The PDK used here is ASAP7 with modified .lib files: the timing, capacitance and power values were changed, while the .lef, .gds and wire RC files are unchanged. All results below are for the modified .lib, and differ from what the original PDK gives.

<file path="src/rtl/prog_logic_cell.sv">
// prog_logic_cell -- NCH independent NIN-input lookup-table logic channels
// behind a one-entry registered valid/ready stage, reprogrammed through a
// serial truth-table loader.
//
// Optional feature macro: PLC_CFG_READBACK_EN
//   defined   : cfg_start preloads the shadow register with the active table,
//               and cfg_dout streams it out LSB-first while the new table
//               shifts in.
//   undefined : no preload; cfg_dout is tied to 0.
//
// Ports
//   clk        sole clock, rising edge
//   rst        asynchronous active-high reset
//   in_valid   in_data valid this cycle
//   in_ready   stage can accept in_data this cycle
//   in_data    channel c operand at [c*NIN +: NIN]
//   out_valid  out_data holds a result
//   out_ready  consumer takes out_data this cycle
//   out_data   bit c = channel c result
//   cfg_start  single-cycle pulse that (re)starts a table load
//   cfg_valid  cfg_bit valid this cycle
//   cfg_bit    serial truth-table bit, first bit lands at table bit 0
//   cfg_busy   load in progress
//   cfg_done   single-cycle pulse after the new table is committed
//   cfg_dout   serial readback bit
module prog_logic_cell #(
  parameter int NIN = 3,
  parameter int NCH = 2,
  parameter logic [2**NIN-1:0] INIT_TT = 8'h8F
) (
  input  logic                 clk,
  input  logic                 rst,
  input  logic                 in_valid,
  output logic                 in_ready,
  input  logic [NCH*NIN-1:0]   in_data,
  output logic                 out_valid,
  input  logic                 out_ready,
  output logic [NCH-1:0]       out_data,
  input  logic                 cfg_start,
  input  logic                 cfg_valid,
  input  logic                 cfg_bit,
  output logic                 cfg_busy,
  output logic                 cfg_done,
  output logic                 cfg_dout
);

  localparam int TTC = 2**NIN;
  localparam int TTW = NCH*TTC;
  localparam int CW  = $clog2(TTW+1);

  typedef enum logic {IDLE, LOAD} cfg_state_e;

  cfg_state_e        state_q, state_d;
  logic [CW-1:0]     cnt_q, cnt_d;
  logic [TTW-1:0]    shadow_q, shadow_d;
  logic [TTW-1:0]    active_tt_q, active_tt_d;
  logic              done_q, done_d;
  logic              out_valid_q, out_valid_d;
  logic [NCH-1:0]    out_data_q, out_data_d;
  logic [TTW-1:0]    shifted;
  logic [TTC-1:0]    ch_tt;
  logic              xfer;

  // Register bank; reset abandons any load and drops a pending result.
  always_ff @(posedge clk or posedge rst) begin
    if (rst) begin
      state_q     <= IDLE;
      cnt_q       <= '0;
      shadow_q    <= '0;
      active_tt_q <= {NCH{INIT_TT}};
      done_q      <= 1'b0;
      out_valid_q <= 1'b0;
      out_data_q  <= '0;
    end else begin
      state_q     <= state_d;
      cnt_q       <= cnt_d;
      shadow_q    <= shadow_d;
      active_tt_q <= active_tt_d;
      done_q      <= done_d;
      out_valid_q <= out_valid_d;
      out_data_q  <= out_data_d;
    end
  end

  // Loader FSM. cfg_start wins over cfg_valid so a restart never keeps a
  // bit from its own cycle; the final bit commits the post-shift shadow in
  // one step so evaluation never sees a half-written table.
  always_comb begin
    state_d     = state_q;
    cnt_d       = cnt_q;
    shadow_d    = shadow_q;
    active_tt_d = active_tt_q;
    done_d      = 1'b0;
    shifted     = {cfg_bit, shadow_q[TTW-1:1]};
    case (state_q)
      IDLE: begin
        if (cfg_start) begin
          state_d = LOAD;
          cnt_d   = '0;
`ifdef PLC_CFG_READBACK_EN
          shadow_d = active_tt_q;
`endif
        end
      end
      LOAD: begin
        if (cfg_start) begin
          cnt_d = '0;
`ifdef PLC_CFG_READBACK_EN
          shadow_d = active_tt_q;
`endif
        end else if (cfg_valid) begin
          shadow_d = shifted;
          if (cnt_q == CW'(TTW-1)) begin
            active_tt_d = shifted;
            done_d      = 1'b1;
            cnt_d       = '0;
            state_d     = IDLE;
          end else begin
            cnt_d = cnt_q + CW'(1);
          end
        end
      end
      default: state_d = IDLE;
    endcase
  end

  // Evaluation stage. Lookups use the registered table, so a transfer in
  // the commit cycle still sees the old contents.
  always_comb begin
    out_valid_d = out_valid_q;
    out_data_d  = out_data_q;
    ch_tt       = '0;
    in_ready    = !out_valid_q || out_ready;
    xfer        = in_valid && in_ready;
    if (xfer) begin
      out_valid_d = 1'b1;
      for (int c = 0; c < NCH; c++) begin
        ch_tt         = active_tt_q[c*TTC +: TTC];
        out_data_d[c] = ch_tt[in_data[c*NIN +: NIN]];
      end
    end else if (out_ready) begin
      out_valid_d = 1'b0;
    end
  end

  assign out_valid = out_valid_q;
  assign out_data  = out_data_q;
  assign cfg_busy  = (state_q == LOAD);
  assign cfg_done  = done_q;

`ifdef PLC_CFG_READBACK_EN
  assign cfg_dout = shadow_q[0];
`else
  assign cfg_dout = 1'b0;
`endif

endmodule

</file>
<file path="config.mk">
export PLATFORM = asap7
export DESIGN_NAME = prog_logic_cell
export DESIGN_NICKNAME = d
export VERILOG_FILES = /design/src/rtl/prog_logic_cell.sv
export SDC_FILE = /design/constraint.sdc
export NUM_CORES = 1
export LEC_CHECK = 0
export ABC_AREA = 1
export BC_NLDM_LIB_FILES = /design/modified/asap7sc7p5t_AO_RVT_FF_nldm_211120.lib /design/modified/asap7sc7p5t_INVBUF_RVT_FF_nldm_220122.lib /design/modified/asap7sc7p5t_OA_RVT_FF_nldm_211120.lib /design/modified/asap7sc7p5t_SIMPLE_RVT_FF_nldm_211120.lib /design/modified/asap7sc7p5t_SEQ_RVT_FF_nldm_220123.lib
export BUFFER_PORTS_ARGS = -buffer_cell BUFx2_ASAP7_75t_R
export CORE_MARGIN = 1
export CORE_UTILIZATION = 55
export CORNER = BC
export CTS_CLUSTER_DIAMETER = 8
export CTS_CLUSTER_SIZE = 25
export DETAILED_ROUTE_END_ITERATION = 8
export PLACE_DENSITY = 0.77
export SYNTH_ARGS = -nofsm -noshare
export SYNTH_HDL_FRONTEND = slang
export SYNTH_SLANG_ARGS = --single-unit
</file>
<file path="constraint.sdc">
# times in ps, capacitances in fF
create_clock -name clk -period 290 [get_ports clk]
set_input_delay 43.5 -clock clk [delete_from_list [all_inputs] [get_ports clk]]
set_output_delay 43.5 -clock clk [all_outputs]
set_load 3 [all_outputs]
</file>
<file path="asap7_excerpts/config.mk">
# Some lines of asap7/config.mk
# A value set with ?= is a default, which the design's own settings replace.
export DONT_USE_CELLS          = *x1p*_ASAP7* *xp*_ASAP7*
export DONT_USE_CELLS          += SDF* ICG*
export IO_PLACER_H             ?= M4
export IO_PLACER_V             ?= M5
export PLACE_DENSITY ?= 0.60
export MIN_ROUTING_LAYER       ?= M2
export MIN_CLK_ROUTING_LAYER   ?= M4
export MAX_ROUTING_LAYER       ?= M7
</file>
<file path="asap7_excerpts/tech.lef">
# Some lines of asap7/lef/asap7_tech_1x_201209.lef
LAYER M1
  TYPE ROUTING ;
  DIRECTION VERTICAL ;
  PITCH 0.036 ;
  WIDTH 0.018 ;
END M1
LAYER M2
  TYPE ROUTING ;
  DIRECTION HORIZONTAL ;
  WIDTH 0.018 ;
  PITCH 0.045 0.036 ;
END M2
LAYER M3
  TYPE ROUTING ;
  DIRECTION VERTICAL ;
  PITCH 0.036 ;
  WIDTH 0.018 ;
END M3
LAYER M4
  TYPE ROUTING ;
  DIRECTION HORIZONTAL ;
  PITCH 0.048 ;
  WIDTH 0.024 ;
END M4
LAYER M5
  TYPE ROUTING ;
  DIRECTION VERTICAL ;
  PITCH 0.048 ;
  WIDTH 0.024 ;
END M5
LAYER M6
  TYPE ROUTING ;
  DIRECTION HORIZONTAL ;
  PITCH 0.064 ;
  WIDTH 0.032 ;
END M6
LAYER M7
  TYPE ROUTING ;
  DIRECTION VERTICAL ;
  PITCH 0.064 ;
  WIDTH 0.032 ;
  TYPE ROUTING ;
  DIRECTION VERTICAL ;
END M7
# Some lines of asap7/lef/asap7sc7p5t_28_R_1x_220121a.lef
SITE asap7sc7p5t
  CLASS CORE ;
  SIZE 0.054 BY 0.270 ;
END asap7sc7p5t
</file>
<file path="asap7_excerpts/setRC.tcl">
# Some lines of asap7/setRC.tcl
# kohm/um and fF/um, for estimates until the routed wires are extracted.
set_layer_rc -layer M2 -resistance 4.62311E-02 -capacitance 1.84542E-01
set_layer_rc -layer M3 -resistance 3.63251E-02 -capacitance 1.53955E-01
set_layer_rc -layer M4 -resistance 2.03083E-02 -capacitance 1.89434E-01
set_layer_rc -layer M5 -resistance 1.93005E-02 -capacitance 1.71593E-01
set_layer_rc -layer M6 -resistance 1.18619E-02 -capacitance 1.76146E-01
set_layer_rc -layer M7 -resistance 1.25311E-02 -capacitance 1.47030E-01
set_wire_rc -signal -resistance 3.23151E-02 -capacitance 1.73323E-01
set_wire_rc -clock -resistance 5.13971E-02 -capacitance 1.44549E-01
</file>
<file path="asap7_excerpts/modified/cells.lib">
/* modified .lib: these are not the original PDK's values */
/* An excerpt, not the whole library; the values are the modified ones that the flow read. Cells:
   for some kinds of gate, the type with the most total area after synthesis (run 1). Some cells of
   the worst setup path after layout (run 1) are included. Some of that path's arcs have their delay
   table, with only the index points near the path's slews and loads. Where several tables fit an
   arc's edges, the slowest sets its delay; tables that set no delay on this path are left out. The
   other tables are samples, cut to their first index points. All files have the units and
   conditions of the first. Everything else is left out. */
/* /design/modified/asap7sc7p5t_AO_RVT_FF_nldm_211120.lib (modified) */
library (asap7sc7p5t_AO_RVT_FF_nldm_211120) {
  delay_model : table_lookup;
  capacitive_load_unit (1,ff);
  leakage_power_unit : "1pW";
  time_unit : "1ps";
  voltage_unit : "1V";
  nom_voltage : 0.77;
  lu_table_template (delay_template_7x7_x1) {
    variable_1 : input_net_transition;
    variable_2 : total_output_net_capacitance;
  }
  power_lut_template (power_template_7x7_x1) {
    variable_1 : input_transition_time;
    variable_2 : total_output_net_capacitance;
  }
  cell (AO21x1_ASAP7_75t_R) {
    area : 0.08748;
    leakage_power () {
      value : 101.699;
    }
    pin (Y) {
      direction : output;
      function : "(A1 * A2) + (B)";
      max_capacitance : 46.08;
      timing () {
        related_pin : "A1";
        timing_sense : positive_unate;
        timing_type : combinational;
        cell_rise (delay_template_7x7_x1) {
          index_1 ("5, 10, 20");
          index_2 ("0.72, 1.44, 2.88");
          values ( \
            "12.3055, 14.5756, 18.6417", \
            "13.1817, 15.4555, 19.5162", \
            "14.6324, 16.9478, 21.0517" \
          );
        }
      }
      internal_power () {
        related_pin : "B";
        when : "(!A1 * !A2)";
        rise_power (power_template_7x7_x1) {
          index_1 ("5, 10");
          index_2 ("0.72, 1.44");
          values ( \
            "0.143247, 0.149986", \
            "0.136369, 0.141915" \
          );
        }
      }
    }
    pin (A1) {
      direction : input;
      capacitance : 0.731609;
    }
    pin (A2) {
      direction : input;
      capacitance : 0.748324;
    }
    pin (B) {
      direction : input;
      capacitance : 0.748666;
    }
  }
}
/* /design/modified/asap7sc7p5t_INVBUF_RVT_FF_nldm_220122.lib (modified) */
library (asap7sc7p5t_INVBUF_RVT_FF_nldm_211120) {
  lu_table_template (delay_template_7x7_x1) {
    variable_1 : input_net_transition;
    variable_2 : total_output_net_capacitance;
  }
  cell (BUFx6f_ASAP7_75t_R) {
    area : 0.1458;
    leakage_power () {
      value : 300.07;
    }
    pin (Y) {
      direction : output;
      function : "A";
      max_capacitance : 184.32;
      timing () {
        related_pin : "A";
        timing_sense : positive_unate;
        timing_type : combinational;
        cell_rise (delay_template_7x7_x1) {
          index_1 ("5, 10, 20");
          index_2 ("2.88, 5.76");
          values ( \
            "11.2914, 13.0071", \
            "12.8828, 14.5898", \
            "15.4433, 17.1701" \
          );
        }
      }
    }
    pin (A) {
      direction : input;
      capacitance : 1.89309;
    }
  }
  cell (INVx1_ASAP7_75t_R) {
    area : 0.04374;
    leakage_power () {
      value : 42.7272;
    }
    pin (Y) {
      direction : output;
      function : "!A";
      max_capacitance : 46.08;
      timing () {
        related_pin : "A";
        timing_sense : negative_unate;
        timing_type : combinational;
        cell_rise (delay_template_7x7_x1) {
          index_1 ("5, 10");
          index_2 ("0.72, 1.44, 2.88");
          values ( \
            "5.66287, 7.81609, 12.0325", \
            "7.27438, 9.64965, 13.847" \
          );
        }
      }
    }
    pin (A) {
      direction : input;
      capacitance : 0.704227;
    }
  }
}
/* /design/modified/asap7sc7p5t_OA_RVT_FF_nldm_211120.lib (modified) */
library (asap7sc7p5t_OA_RVT_FF_nldm_211120) {
  lu_table_template (delay_template_7x7_x1) {
    variable_1 : input_net_transition;
    variable_2 : total_output_net_capacitance;
  }
  power_lut_template (power_template_7x7_x1) {
    variable_1 : input_transition_time;
    variable_2 : total_output_net_capacitance;
  }
  cell (OAI21x1_ASAP7_75t_R) {
    area : 0.11664;
    leakage_power () {
      value : 148.351;
    }
    pin (Y) {
      direction : output;
      function : "(!A1 * !A2) + (!B)";
      max_capacitance : 46.08;
      timing () {
        related_pin : "A2";
        timing_sense : negative_unate;
        timing_type : combinational;
        cell_fall (delay_template_7x7_x1) {
          index_1 ("40, 80, 160, 320");
          index_2 ("1.44, 2.88, 5.76");
          values ( \
            "10.2737, 13.4283, 18.9463", \
            "12.5479, 16.5643, 23.2955", \
            "15.1896, 20.4946, 29.2188", \
            "17.6836, 24.6849, 36.1767" \
          );
        }
      }
      timing () {
        related_pin : "B";
        timing_sense : negative_unate;
        timing_type : combinational;
        when : "(!A1 * A2)";
        cell_rise (delay_template_7x7_x1) {
          index_1 ("20, 40");
          index_2 ("0.72, 1.44, 2.88");
          values ( \
            "6.23264, 7.70833, 10.0555", \
            "8.19175, 10.1985, 13.4002" \
          );
        }
      }
      internal_power () {
        related_pin : "B";
        when : "(!A1 * A2)";
        rise_power (power_template_7x7_x1) {
          index_1 ("5, 10");
          index_2 ("0.72, 1.44, 2.88");
          values ( \
            "0.457298, 0.46614, 0.478438", \
            "0.446704, 0.45204, 0.463314" \
          );
        }
      }
    }
    pin (A1) {
      direction : input;
      capacitance : 1.36313;
    }
    pin (A2) {
      direction : input;
      capacitance : 1.18681;
    }
    pin (B) {
      direction : input;
      capacitance : 1.51678;
    }
  }
}
/* /design/modified/asap7sc7p5t_SIMPLE_RVT_FF_nldm_211120.lib (modified) */
library (asap7sc7p5t_SIMPLE_RVT_FF_nldm_250407) {
  lu_table_template (delay_template_7x7) {
    variable_1 : input_net_transition;
    variable_2 : total_output_net_capacitance;
  }
  cell (AND3x1_ASAP7_75t_R) {
    area : 0.08748;
    cell_leakage_power : 103.172;
    leakage_power () {
      value : 103.172;
    }
    pin (Y) {
      direction : output;
      function : "(A * B * C)";
      max_capacitance : 46.08;
      timing () {
        related_pin : "A";
        timing_sense : positive_unate;
        timing_type : combinational;
        cell_rise (delay_template_7x7) {
          index_1 ("5, 10, 20");
          index_2 ("0.72, 1.44");
          values ( \
            "16.1947, 18.8268", \
            "17.4858, 20.1032", \
            "20.0451, 22.6762" \
          );
        }
      }
    }
    pin (A) {
      direction : input;
      capacitance : 0.849319;
    }
    pin (B) {
      direction : input;
      capacitance : 0.796181;
    }
    pin (C) {
      direction : input;
      capacitance : 0.839042;
    }
  }
  cell (NAND3x2_ASAP7_75t_R) {
    area : 0.2916;
    cell_leakage_power : 406.084;
    leakage_power () {
      value : 406.084;
    }
    pin (Y) {
      direction : output;
      function : "(!A) + (!B) + (!C)";
      max_capacitance : 92.16;
      timing () {
        related_pin : "B";
        timing_sense : negative_unate;
        timing_type : combinational;
        cell_rise (delay_template_7x7) {
          index_1 ("10, 20, 40, 80");
          index_2 ("11.52, 23.04");
          values ( \
            "37.1018, 60.1043", \
            "42.1014, 65.1947", \
            "52.3432, 75.4414", \
            "69.7989, 96.0986" \
          );
        }
      }
    }
    pin (A) {
      direction : input;
      capacitance : 2.80437;
    }
    pin (B) {
      direction : input;
      capacitance : 2.73631;
    }
    pin (C) {
      direction : input;
      capacitance : 2.53878;
    }
  }
  cell (NOR2x1_ASAP7_75t_R) {
    area : 0.08748;
    cell_leakage_power : 52.2951;
    leakage_power () {
      value : 52.2951;
    }
    pin (Y) {
      direction : output;
      function : "(!A * !B)";
      max_capacitance : 46.08;
    }
    pin (A) {
      direction : input;
      capacitance : 1.12212;
    }
    pin (B) {
      direction : input;
      capacitance : 1.13732;
    }
  }
  cell (NOR2x2_ASAP7_75t_R) {
    area : 0.1458;
    pin (Y) {
      direction : output;
      function : "(!A * !B)";
      max_capacitance : 92.16;
      timing () {
        related_pin : "B";
        timing_sense : negative_unate;
        timing_type : combinational;
        cell_fall (delay_template_7x7) {
          index_1 ("40, 80");
          index_2 ("5.76, 11.52");
          values ( \
            "20.5356, 29.2981", \
            "26.5435, 38.1052" \
          );
        }
      }
    }
    pin (A) {
      direction : input;
      capacitance : 2.17156;
    }
    pin (B) {
      direction : input;
      capacitance : 2.29338;
    }
  }
  cell (OR2x2_ASAP7_75t_R) {
    area : 0.08748;
    cell_leakage_power : 137.771;
    leakage_power () {
      value : 137.771;
    }
    pin (Y) {
      direction : output;
      function : "(A) + (B)";
      max_capacitance : 92.16;
      timing () {
        related_pin : "A";
        timing_sense : positive_unate;
        timing_type : combinational;
        cell_rise (delay_template_7x7) {
          index_1 ("5, 10");
          index_2 ("1.44, 2.88, 5.76");
          values ( \
            "16.5691, 19.3012, 24.1177", \
            "18.3795, 21.1046, 25.9299" \
          );
        }
      }
    }
    pin (A) {
      direction : input;
      capacitance : 0.700425;
    }
    pin (B) {
      direction : input;
      capacitance : 0.697891;
    }
  }
  cell (TIEHIx1_ASAP7_75t_R) {
    area : 0.04374;
    cell_leakage_power : 1.59132;
    leakage_power () {
      value : 1.59132;
    }
    pin (H) {
      direction : output;
      function : "1";
    }
  }
}
/* /design/modified/asap7sc7p5t_SEQ_RVT_FF_nldm_220123.lib (modified) */
library (asap7sc7p5t_SEQ_RVT_FF_nldm_220123) {
  lu_table_template (delay_template_7x7) {
    variable_1 : input_net_transition;
    variable_2 : total_output_net_capacitance;
  }
  power_lut_template (passive_power_template_7x1) {
    variable_1 : input_transition_time;
  }
  cell (DFFASRHQNx1_ASAP7_75t_R) {
    area : 0.37908;
    leakage_power () {
      value : 160.164;
    }
    pin (QN) {
      direction : output;
      function : "IQN";
      max_capacitance : 46.08;
      timing () {
        related_pin : "CLK";
        timing_sense : non_unate;
        timing_type : rising_edge;
        cell_rise (delay_template_7x7) {
          index_1 ("20, 40");
          index_2 ("2.88, 5.76, 11.52");
          values ( \
            "66.7143, 79.4905, 101.262", \
            "71.8996, 84.675, 106.438" \
          );
        }
      }
    }
    pin (CLK) {
      direction : input;
      capacitance : 0.593719;
      internal_power () {
        when : "(!D * !RESETN * !SETN * !QN)";
        rise_power (passive_power_template_7x1) {
          index_1 ("5, 10");
          values ( \
            "0.250875, 0.247245" \
          );
        }
      }
    }
    pin (D) {
      direction : input;
      capacitance : 0.735646;
    }
    pin (RESETN) {
      direction : input;
      capacitance : 0.947433;
    }
    pin (SETN) {
      direction : input;
      capacitance : 1.37406;
    }
    ff (IQN,IQNN) {
      clear : "!SETN";
      clocked_on : "CLK";
      next_state : "!D";
      preset : "!RESETN";
    }
  }
}
</file>
(results with the modified .lib)
* After elaboration in Yosys (flattened, before gate mapping)
Cells that the tools add are included.
** Word-level totals
- Flip-flop bits (word level) :: 42
- Word-level logic and storage cells :: 42
- Input port bits :: 13
** Operators by class
- Add/subtract/negate cells :: 1
- Bitwise gates (word level) :: 2
- Mux-type cells :: 20
- Order comparisons :: 2
- Reduce and logical (&&, ||, !) cells :: 7
- Equal/unequal tests :: 3
** Operator list (number)
- $mux 5 :: 4
- $mux 1 :: 12
- $pmux 5 s2 :: 1
- $lt 3x4->1 const B :: 2
- $bmux 1 s3 :: 2
- $add 5x1->5 const B :: 1
- $eq 5x4->1 const B :: 1
- $reduce_and 4->1 :: 1
- $ne 3x3->1 const B :: 1
- $reduce_and 3->1 :: 1
- $ne 2x2->1 const B :: 1
- $not 1->1 :: 2
- $pmux 1 s2 :: 1
- $reduce_and 2->1 :: 1
- $reduce_bool 2->1 :: 1
- $logic_and 1x1->1 :: 1
- $logic_not 1->1 :: 1
- $logic_or 1x1->1 :: 1

* Logic depth before layout (Yosys ltp)
Gate-level depths: netlist (run 1).
- Word-level depth :: 5
- Gate-level depth with buffers :: 5
- Gate-level depth less buffers :: 5

* Worst setup path before layout (run 1)
OpenSTA, ideal clock, no wires.
- Path kind :: reg2reg
- Start point :: reg cnt_q[1]
- End point :: reg active_tt_q[0]
- Arrival time :: 169.9 ps
- Cell stages (with the launch flop) :: 6
- Path slack :: 100.0 ps
- Data required time :: 269.9 ps
- Setup time :: 20.1 ps
- Cells stage by stage :: DFFASRHQNx1 NOR2x2 NAND3x2 BUFx6f OAI21x1 OAI21x1
** Between the ends
- Longest elaborated chain between the ends :: 2
** RTL lines
- start: declaration :: line 54 : logic [CW-1:0] cnt_q, cnt_d;
- start signal: assignment :: line 76 : cnt_q <= cnt_d;
- $eq 5x4->1 :: line 113 : if (cnt_q == CW'(TTW-1)) begin
- $reduce_and 4->1 (no source line)
- end signal: assignment :: line 70 : active_tt_q <= {NCH{INIT_TT}};
- end signal: assignment :: line 78 : active_tt_q <= active_tt_d;
- end: declaration :: line 56 : logic [TTW-1:0] active_tt_q, active_tt_d;
Every way passes these cells.
A chain may end at the register's enable or synchronous reset.

* Worst setup path in the final report (run 1)
- Start point :: reg cnt_q[1]
- End point :: reg active_tt_q[14]
The elaborated chain is that of the path after synthesis.

* Cells and area after synthesis (run 1), for the excerpt's cell types
** Instances and area
- DFFASRHQNx1 :: number 41, area 15.542 um^2
- OAI21x1 :: number 40, area 4.666 um^2
- AO21x1 :: number 26, area 2.274 um^2
- INVx1 :: number 37, area 1.618 um^2
- NOR2x1 :: number 16, area 1.400 um^2
- AND3x1 :: number 12, area 1.050 um^2
- NOR2x2 :: number 3, area 0.437 um^2
- BUFx6f :: number 2, area 0.292 um^2
- NAND3x2 :: number 1, area 0.292 um^2
- OR2x2 :: number 1, area 0.087 um^2
- TIEHIx1 :: number 1, area 0.044 um^2
- other types (13) :: number 37, area 3.251 um^2
- all cells :: number 217, area 30.953 um^2

* Cell delays on the worst setup path of the routed design (run 1)
Loads are pin plus wire capacitance. Wire resistance can move a delay away from a plain table lookup.
** Launch
- Path kind :: reg2reg
- Clock arrival at the launching flip-flop :: 43.7 ps
** Arc by arc
- DFFASRHQNx1 :: arc CLK -> QN, transitions rise -> rise, input wire delay 0.0 ps, input slew 30.8 ps, fanout 2, output load 4.02 fF, cell delay 74.4 ps
- NOR2x2 :: arc B -> Y, transitions rise -> fall, input wire delay 0.4 ps, input slew 46.1 ps, fanout 7, output load 8.36 fF, cell delay 25.2 ps
- NAND3x2 :: arc B -> Y, transitions fall -> rise, input wire delay 0.8 ps, input slew 33.4 ps, fanout 17, output load 22.53 fF, cell delay 69.3 ps
- OAI21x1 :: arc A2 -> Y, transitions rise -> fall, input wire delay 4.4 ps, input slew 122.9 ps, fanout 1, output load 1.58 fF, cell delay 14.4 ps
- OAI21x1 :: arc B -> Y, transitions fall -> rise, input wire delay 0.1 ps, input slew 21.3 ps, fanout 1, output load 0.84 fF, cell delay 6.6 ps
** End of the path
- Arrival time :: 239.4 ps
- Data required time :: 317.3 ps
- Path slack :: 77.9 ps

(results with the modified .lib)
==> metrics.cfg, run 1 <==
[outcome]
run_status=completed

[finish]
final-seq-area_um2=15.5
fin_area_um2=35.6
areaGrowthSynthToFinish_pct=15.1
multiInputGateArea_um2=12.3
fillers=317
fin_nets=289
drive_above_1_share_pct=20.6
diodes=0

[place]
gp_congestion=0.520
pre_cts_ws_ps=84.5
placed_cell_area_um2=35.0
dp_hpwl_um=322
portBuffers=18

[hold_path]
min_path_type=input pin to flop
hold_depth=3
hold_end=active_tt_q[15]
min-delay-start=cfg_bit

[setup_path]
r2r_start=cnt_q[1]
start_kind=flop
end_kind=flop
rr_worst_depth=4
crit_required_ps=317
arrival_ps=239
r2r_setup_slack_ps=78
timing.rr.end=active_tt_q[14]
critical_path_class=flop to flop
worstPathMaxFanout=17

[floorplan]
num_rows=27
die_area_um2=90.3
die_y_um=9.50
coreArea_um2=54.3
io_pins=20
fp.dieW_um=9.50
start_util_pct=57.0

[global_route]
overflow=0
grt_max_degree=42
grt_pass1_vias=1808
gr-usage-all-layers_pct=6.59
grt_pass1_wl_um=760

[clock_network]
cts_resized=0
cts_buffer_depth=2
post-cts-setup-buffer-count=0
clk_pin_slew_ps=31
htree_levels=2
clock_sinks=41
insertion_delay_ps=44
cts_tree=done
cts_hold_buf=0
numCtsBuffers=5
clockRootBuffer=BUFx2

[flow_run]
drv_cap=0

[synthesis]
ys.flop_type=DFFASRHQNx1
ys_ff_latch=41
synth.yosys.seq_area_share_pct=50.2
yosys-top-cells-area=DFFASRHQNx1, OAI21x1, AO21x1
synth_top_cell_area_share_pct=50.2
syn_inst=217
synth_top_cell_by_area=DFFASRHQNx1
synth_common_cells=DFFASRHQNx1, OAI21x1, INVx1, AO21x1, NOR2x1
yosysWarningCount=1
yosysMostFrequentCell=DFFASRHQNx1
async_flop_share_pct=100
avgSynthCellArea_um2=0.143
syn-cell-area_um2=31.0
synth_cell_types=24

[timing]
skew_ps=4.18
setup_viol=0
hold_viol=0
finalCriticalPeriod_ps=212
rsz0062_at_grt=no
slew_headroom_pct=61.6
worstMarginPinSlew_ps=123
setup_tns_ps=0
setup_slack_ps=77.9
drv_slew=0
finalCritPeriodShare_pct=73.2
maxClockFrequency_mhz=4710

[pwr]
swShare_pct=44.2
power_mw=0.382
ir_drop_mv=2.49
p_leak_nw=19.3
clkPwrFrac_pct=32.4
netSwitchingPower_mw=0.169
combPwrFrac_pct=27.4
power_density_mw_per_mm2=10700
intPower_mw=0.213
pwr-share-seq_pct=40.2

[drt]
wl_per_cell_um=1.31
drt-total-wl_um=435
antenna_left=0
drc=0
vias=1903
viasPerCell=5.75
first_pass_iters=2
dr.first_iter.drc_count=20

## area by class of cell
| class | count | area share (%) |
|---|---|---|
| flip-flops and latches | 41 | 43.6 |
| multi-input cells | 119 | 34.6 |
| inverters | 48 | 6.42 |
| tie cells | 42 | 5.16 |
| well taps | 54 | 4.42 |
| repair buffers | 19 | 3.93 |
| clock buffers | 6 | 1.51 |
| clock inverters | 2 | 0.368 |
## how the worst max path moves through the flow
stage / startpoint / to / slack (ps) / cells after the start
floorplan: rst / active_tt_q[0] / 82 / 1
global placement: cnt_q[1] / cfg_busy / 87 / 3
detailed placement: cnt_q[1] / cfg_busy / 84 / 3
CTS: cnt_q[1] / active_tt_q[1] / 79 / 4
global route: cnt_q[1] / active_tt_q[15] / 71 / 4
finish: cnt_q[1] / active_tt_q[14] / 78 / 4
## routing by layer
metal	track usage (%)	wire, um	vias up
M1	-	-	761
M2	14.4	171	1038
M3	13.2	208	91
M4	2.53	45	13
M5	2.06	9	0
M6	0	0	0
M7	0	0	-
## kinds of logic after synthesis
logic type / synth area share (%)
DFF: 50.2
buffers and inverters: 9.70
and+or+nand+nor: 13.9
other: 0.283
AOI/OAI and AO/OA: 25.9
## stage by stage
| step | cells | hold WS (ps) | util, % |
|---|---|---|---|
| floorplan | 257 | 41.1 | - |
| global placement | 323 | 46.9 | 64.4 |
| CTS | 331 | 3.86 | 65.6 |
| detailed placement | 323 | 47.1 | 64.4 |
| finish | 331 | 4.15 | 65.6 |
| global route | 331 | 3.17 | 65.6 |
## power by group through the flow
| stage | Combinational (mW) | Clock [mW] | Sequential (mW) |
|---|---|---|---|
| floorplan | 0.0900 | 0 | 0.155 |
| global placement | 0.103 | 0 | 0.157 |
| detailed placement | 0.104 | 0 | 0.157 |
| CTS | 0.105 | 0.125 | 0.154 |
| global route | 0.110 | 0.131 | 0.155 |
| finish | 0.105 | 0.124 | 0.153 |
## state kept, by name (all words and copies together) (netlist names)
register and count:
active_tt_q 16, cfg_busy 1, cfg_done 1, cnt_q 5, out_data 2, out_valid 1
shadow_q 15
## worst max-delay path, cell delays in order (launching register included)
cell	delay [ps]
DFFASRHQNx1	74
NOR2x2	25
NAND3x2	69
OAI21x1	14
OAI21x1	7
## layout by cell type, fill, tap and decap left out, drive strengths merged
cell / Yosys / layout
NOR2: 19 / 19
TIELO: 1 / 1
DFFASRHQN: 41 / 41
OA21: 6 / 6
AND3: 12 / 12
AOI21: 3 / 3
INV: 48 / 50
NAND3: 1 / 1
OAI21: 40 / 40
BUF: 7 / 25
AO21: 27 / 27
AND2: 6 / 6
NAND2: 2 / 2
AND4: 2 / 2
TIEHI: 1 / 41
OR2: 1 / 1
Power figures use the tool's default switching activity.
==> run 2, diff against run 1 <==
ABC_AREA = 0   (was 1)
CORE_UTILIZATION = 53   (was 55)
PLACE_DENSITY = 0.78   (was 0.77)
clock period = 180 ps   (was 290 ps; I/O delays follow)
(results with the modified .lib)
==> metrics.cfg, run 2 <==
[drt]
first_pass_iters=4
vias=1758
drc=0
wl_m2_um=158
dr_wl_m4_um=30
dr.first_iter.drc_count=22
drt-total-wl_um=419
viasPerCell=5.63
antenna_left=0
wl_per_cell_um=1.34
m3_length_um=218

[clock_network]
cts_tree=done
clock_sinks=41
cts_buffer_depth=2
clk_pin_slew_ps=30
htree_levels=2
insertion_delay_ps=45
numCtsBuffers=5
clockRootBuffer=BUFx2

[timing]
drv_slew=0
finalCriticalPeriod_ps=224
rsz0062_at_grt=yes
slew_headroom_pct=82.0
skew_ps=5.32
finalCritPeriodShare_pct=124
maxClockFrequency_mhz=4470
hold_viol=0
worstMarginPinSlew_ps=57.8
hold_slack_ps=3.85
setup_slack_ps=-43.7
setup_viol=20

[setup_path]
crit_required_ps=208
path_buf_inv=1
cpMaxStageDelayCell=DFFASRHQNx1
r2r_setup_slack_ps=-44
critical_path_class=flop to flop
critical_path.top_delay_family=simple AND/OR/NAND/NOR gates
worstPathMaxFanout=9
crit_chain=OR4x1, OR5x1, BUFx5, AND2x2, AOI21x1
arrival_ps=252
end_kind=flop
start_kind=flop
cpPeakStageDelay_ps=66

[place]
pre_cts_ws_ps=-35.7
portBuffers=18
gp_congestion=0.561
dp_hpwl_um=322

[synthesis]
syn-cell-area_um2=29.4
syn_inst=180
synth_common_cells=DFFASRHQNx1, AND2x2, AOI21x1, INVx1, AO21x1
synth_cell_types=24
synth.yosys.seq_area_share_pct=52.9
yosys-top-cells-area=DFFASRHQNx1, AOI21x1, AND2x2
synth_top_cell_area_share_pct=52.9
ys.flop_type=DFFASRHQNx1
yosysWarningCount=1
yosysMostFrequentCell=DFFASRHQNx1
ys_ff_latch=41
async_flop_share_pct=100
avgSynthCellArea_um2=0.163
synth_top_cell_by_area=DFFASRHQNx1

[finish]
fillers=268
post-route-util_pct=66.5
diodes=0
top_register=active_tt_q
fin_nets=270
drive_above_1_share_pct=38.8
final_cell_mix=DFFASRHQNx1, TIEHIx1, AND2x2
areaGrowthSynthToFinish_pct=22.0
largest_registers=active_tt_q (16), shadow_q (15), cnt_q (5)
largest_reg_flops=16

[pwr]
p_leak_nw=25.4
pwr-share-seq_pct=49.6
clkPwrFrac_pct=30.8
intPower_mw=0.347
swShare_pct=40.4
combPwrFrac_pct=19.5
netSwitchingPower_mw=0.235
power_density_mw_per_mm2=16200
ir_drop_mv=4.22

[floorplan]
die_area_um2=89.2
io_pins=20
start_util_pct=54.5
fp.dieW_um=9.45
num_rows=27
coreArea_um2=53.9
die_y_um=9.45

[global_route]
gr-usage-all-layers_pct=6.32
grt_pass1_wl_um=715
grt_max_degree=20
overflow=0
grt_pass1_vias=1686

[flow_run]
drv_cap=0

[hold_path]
min_path_type=input pin to flop

[outcome]
run_status=finished, violations left
violations=setup timing

[run 2: kinds of logic (layout without fill, tap and decap cells)]
logic type | after synthesis | count (layout) | share of synthesized area, %
xor+xnor | 2 | 2 | 1.09
simple gates | 61 | 61 | 20.0
compound gates | 51 | 51 | 20.1
flops | 41 | 41 | 52.9
buf+inv | 23 | 61 | 5.61
other cells | 2 | 42 | 0.298
[run 2: stage by stage]
stage | setup TNS (ps) | std cells | area (um2) | total power, mW
final | -738 | 312 | 35.9 | 0.583
after global routing | -826 | 312 | 35.9 | 0.604
after CTS | -716 | 311 | 35.6 | 0.585
after detailed placement | -662 | 295 | 34.3 | 0.405
after global placement | -631 | 295 | 34.3 | 0.404
after floorplan | -898 | 220 | 31.3 | 0.377
[run 2: layer usage]
| metal | up-vias | global-route usage [%] | share of wire, % |
|---|---|---|---|
| M7 | - | 0 | 0 |
| M4 | 16 | 2.31 | 7.2 |
| M1 | 698 | - | - |
| M5 | 0 | 2.37 | 2.9 |
| M2 | 980 | 14.1 | 38 |
| M3 | 64 | 12.3 | 52 |
| M6 | 0 | 0 | 0 |
[run 2: worst paths after layout]
check | startpoint | to | cells after the start
setup / recovery | cnt_q[3] | active_tt_q[13] | 5
hold / removal | cfg_start | cfg_busy | 3
setup reg to reg | cnt_q[3] | active_tt_q[13] | 5
hold reg to reg | shadow_q[6] | active_tt_q[5] | 1
max in group asynchronous | rst | active_tt_q[0] | 5
min in group asynchronous | rst | active_tt_q[6] | 4
[run 2: area by class of cell]
| cell class | instances | area, um2 | share of cell area (%) |
|---|---|---|---|
| clock buffer | 5 | 0.365 | 1.02 |
| timing repair buffer | 38 | 3.24 | 9.02 |
| clock inverter | 3 | 0.219 | 0.610 |
| tie | 42 | 1.84 | 5.12 |
| tap | 54 | 1.57 | 4.39 |
| sequential | 41 | 15.5 | 43.3 |
| multi-input combinational | 114 | 12.3 | 34.4 |
| inverter | 15 | 0.744 | 2.07 |
[run 2: worst min-delay path: stages]
cell and delay, ps:
BUFx2 11, BUFx2 15, AO21x1 14
[run 2: power by group through the flow]
stage	Sequential [mW]	Combinational [mW]	Clock [mW]
finish	0.289	0.114	0.180
floorplan	0.294	0.0837	0
detailed placement	0.297	0.109	0
global placement	0.296	0.107	0
global route	0.292	0.120	0.192
CTS	0.289	0.113	0.183
[run 2: what timing repair did]
action / 4_1_cts / 5_1_grt
setup buffers: 2 / 0
resized for setup: 3 / 5
hold endpoints to repair: 13 / 0
gates cloned: 0 / 1
setup endpoints to repair: 35 / 32
pin swaps: 3 / 3
hold buffers: 6 / 0
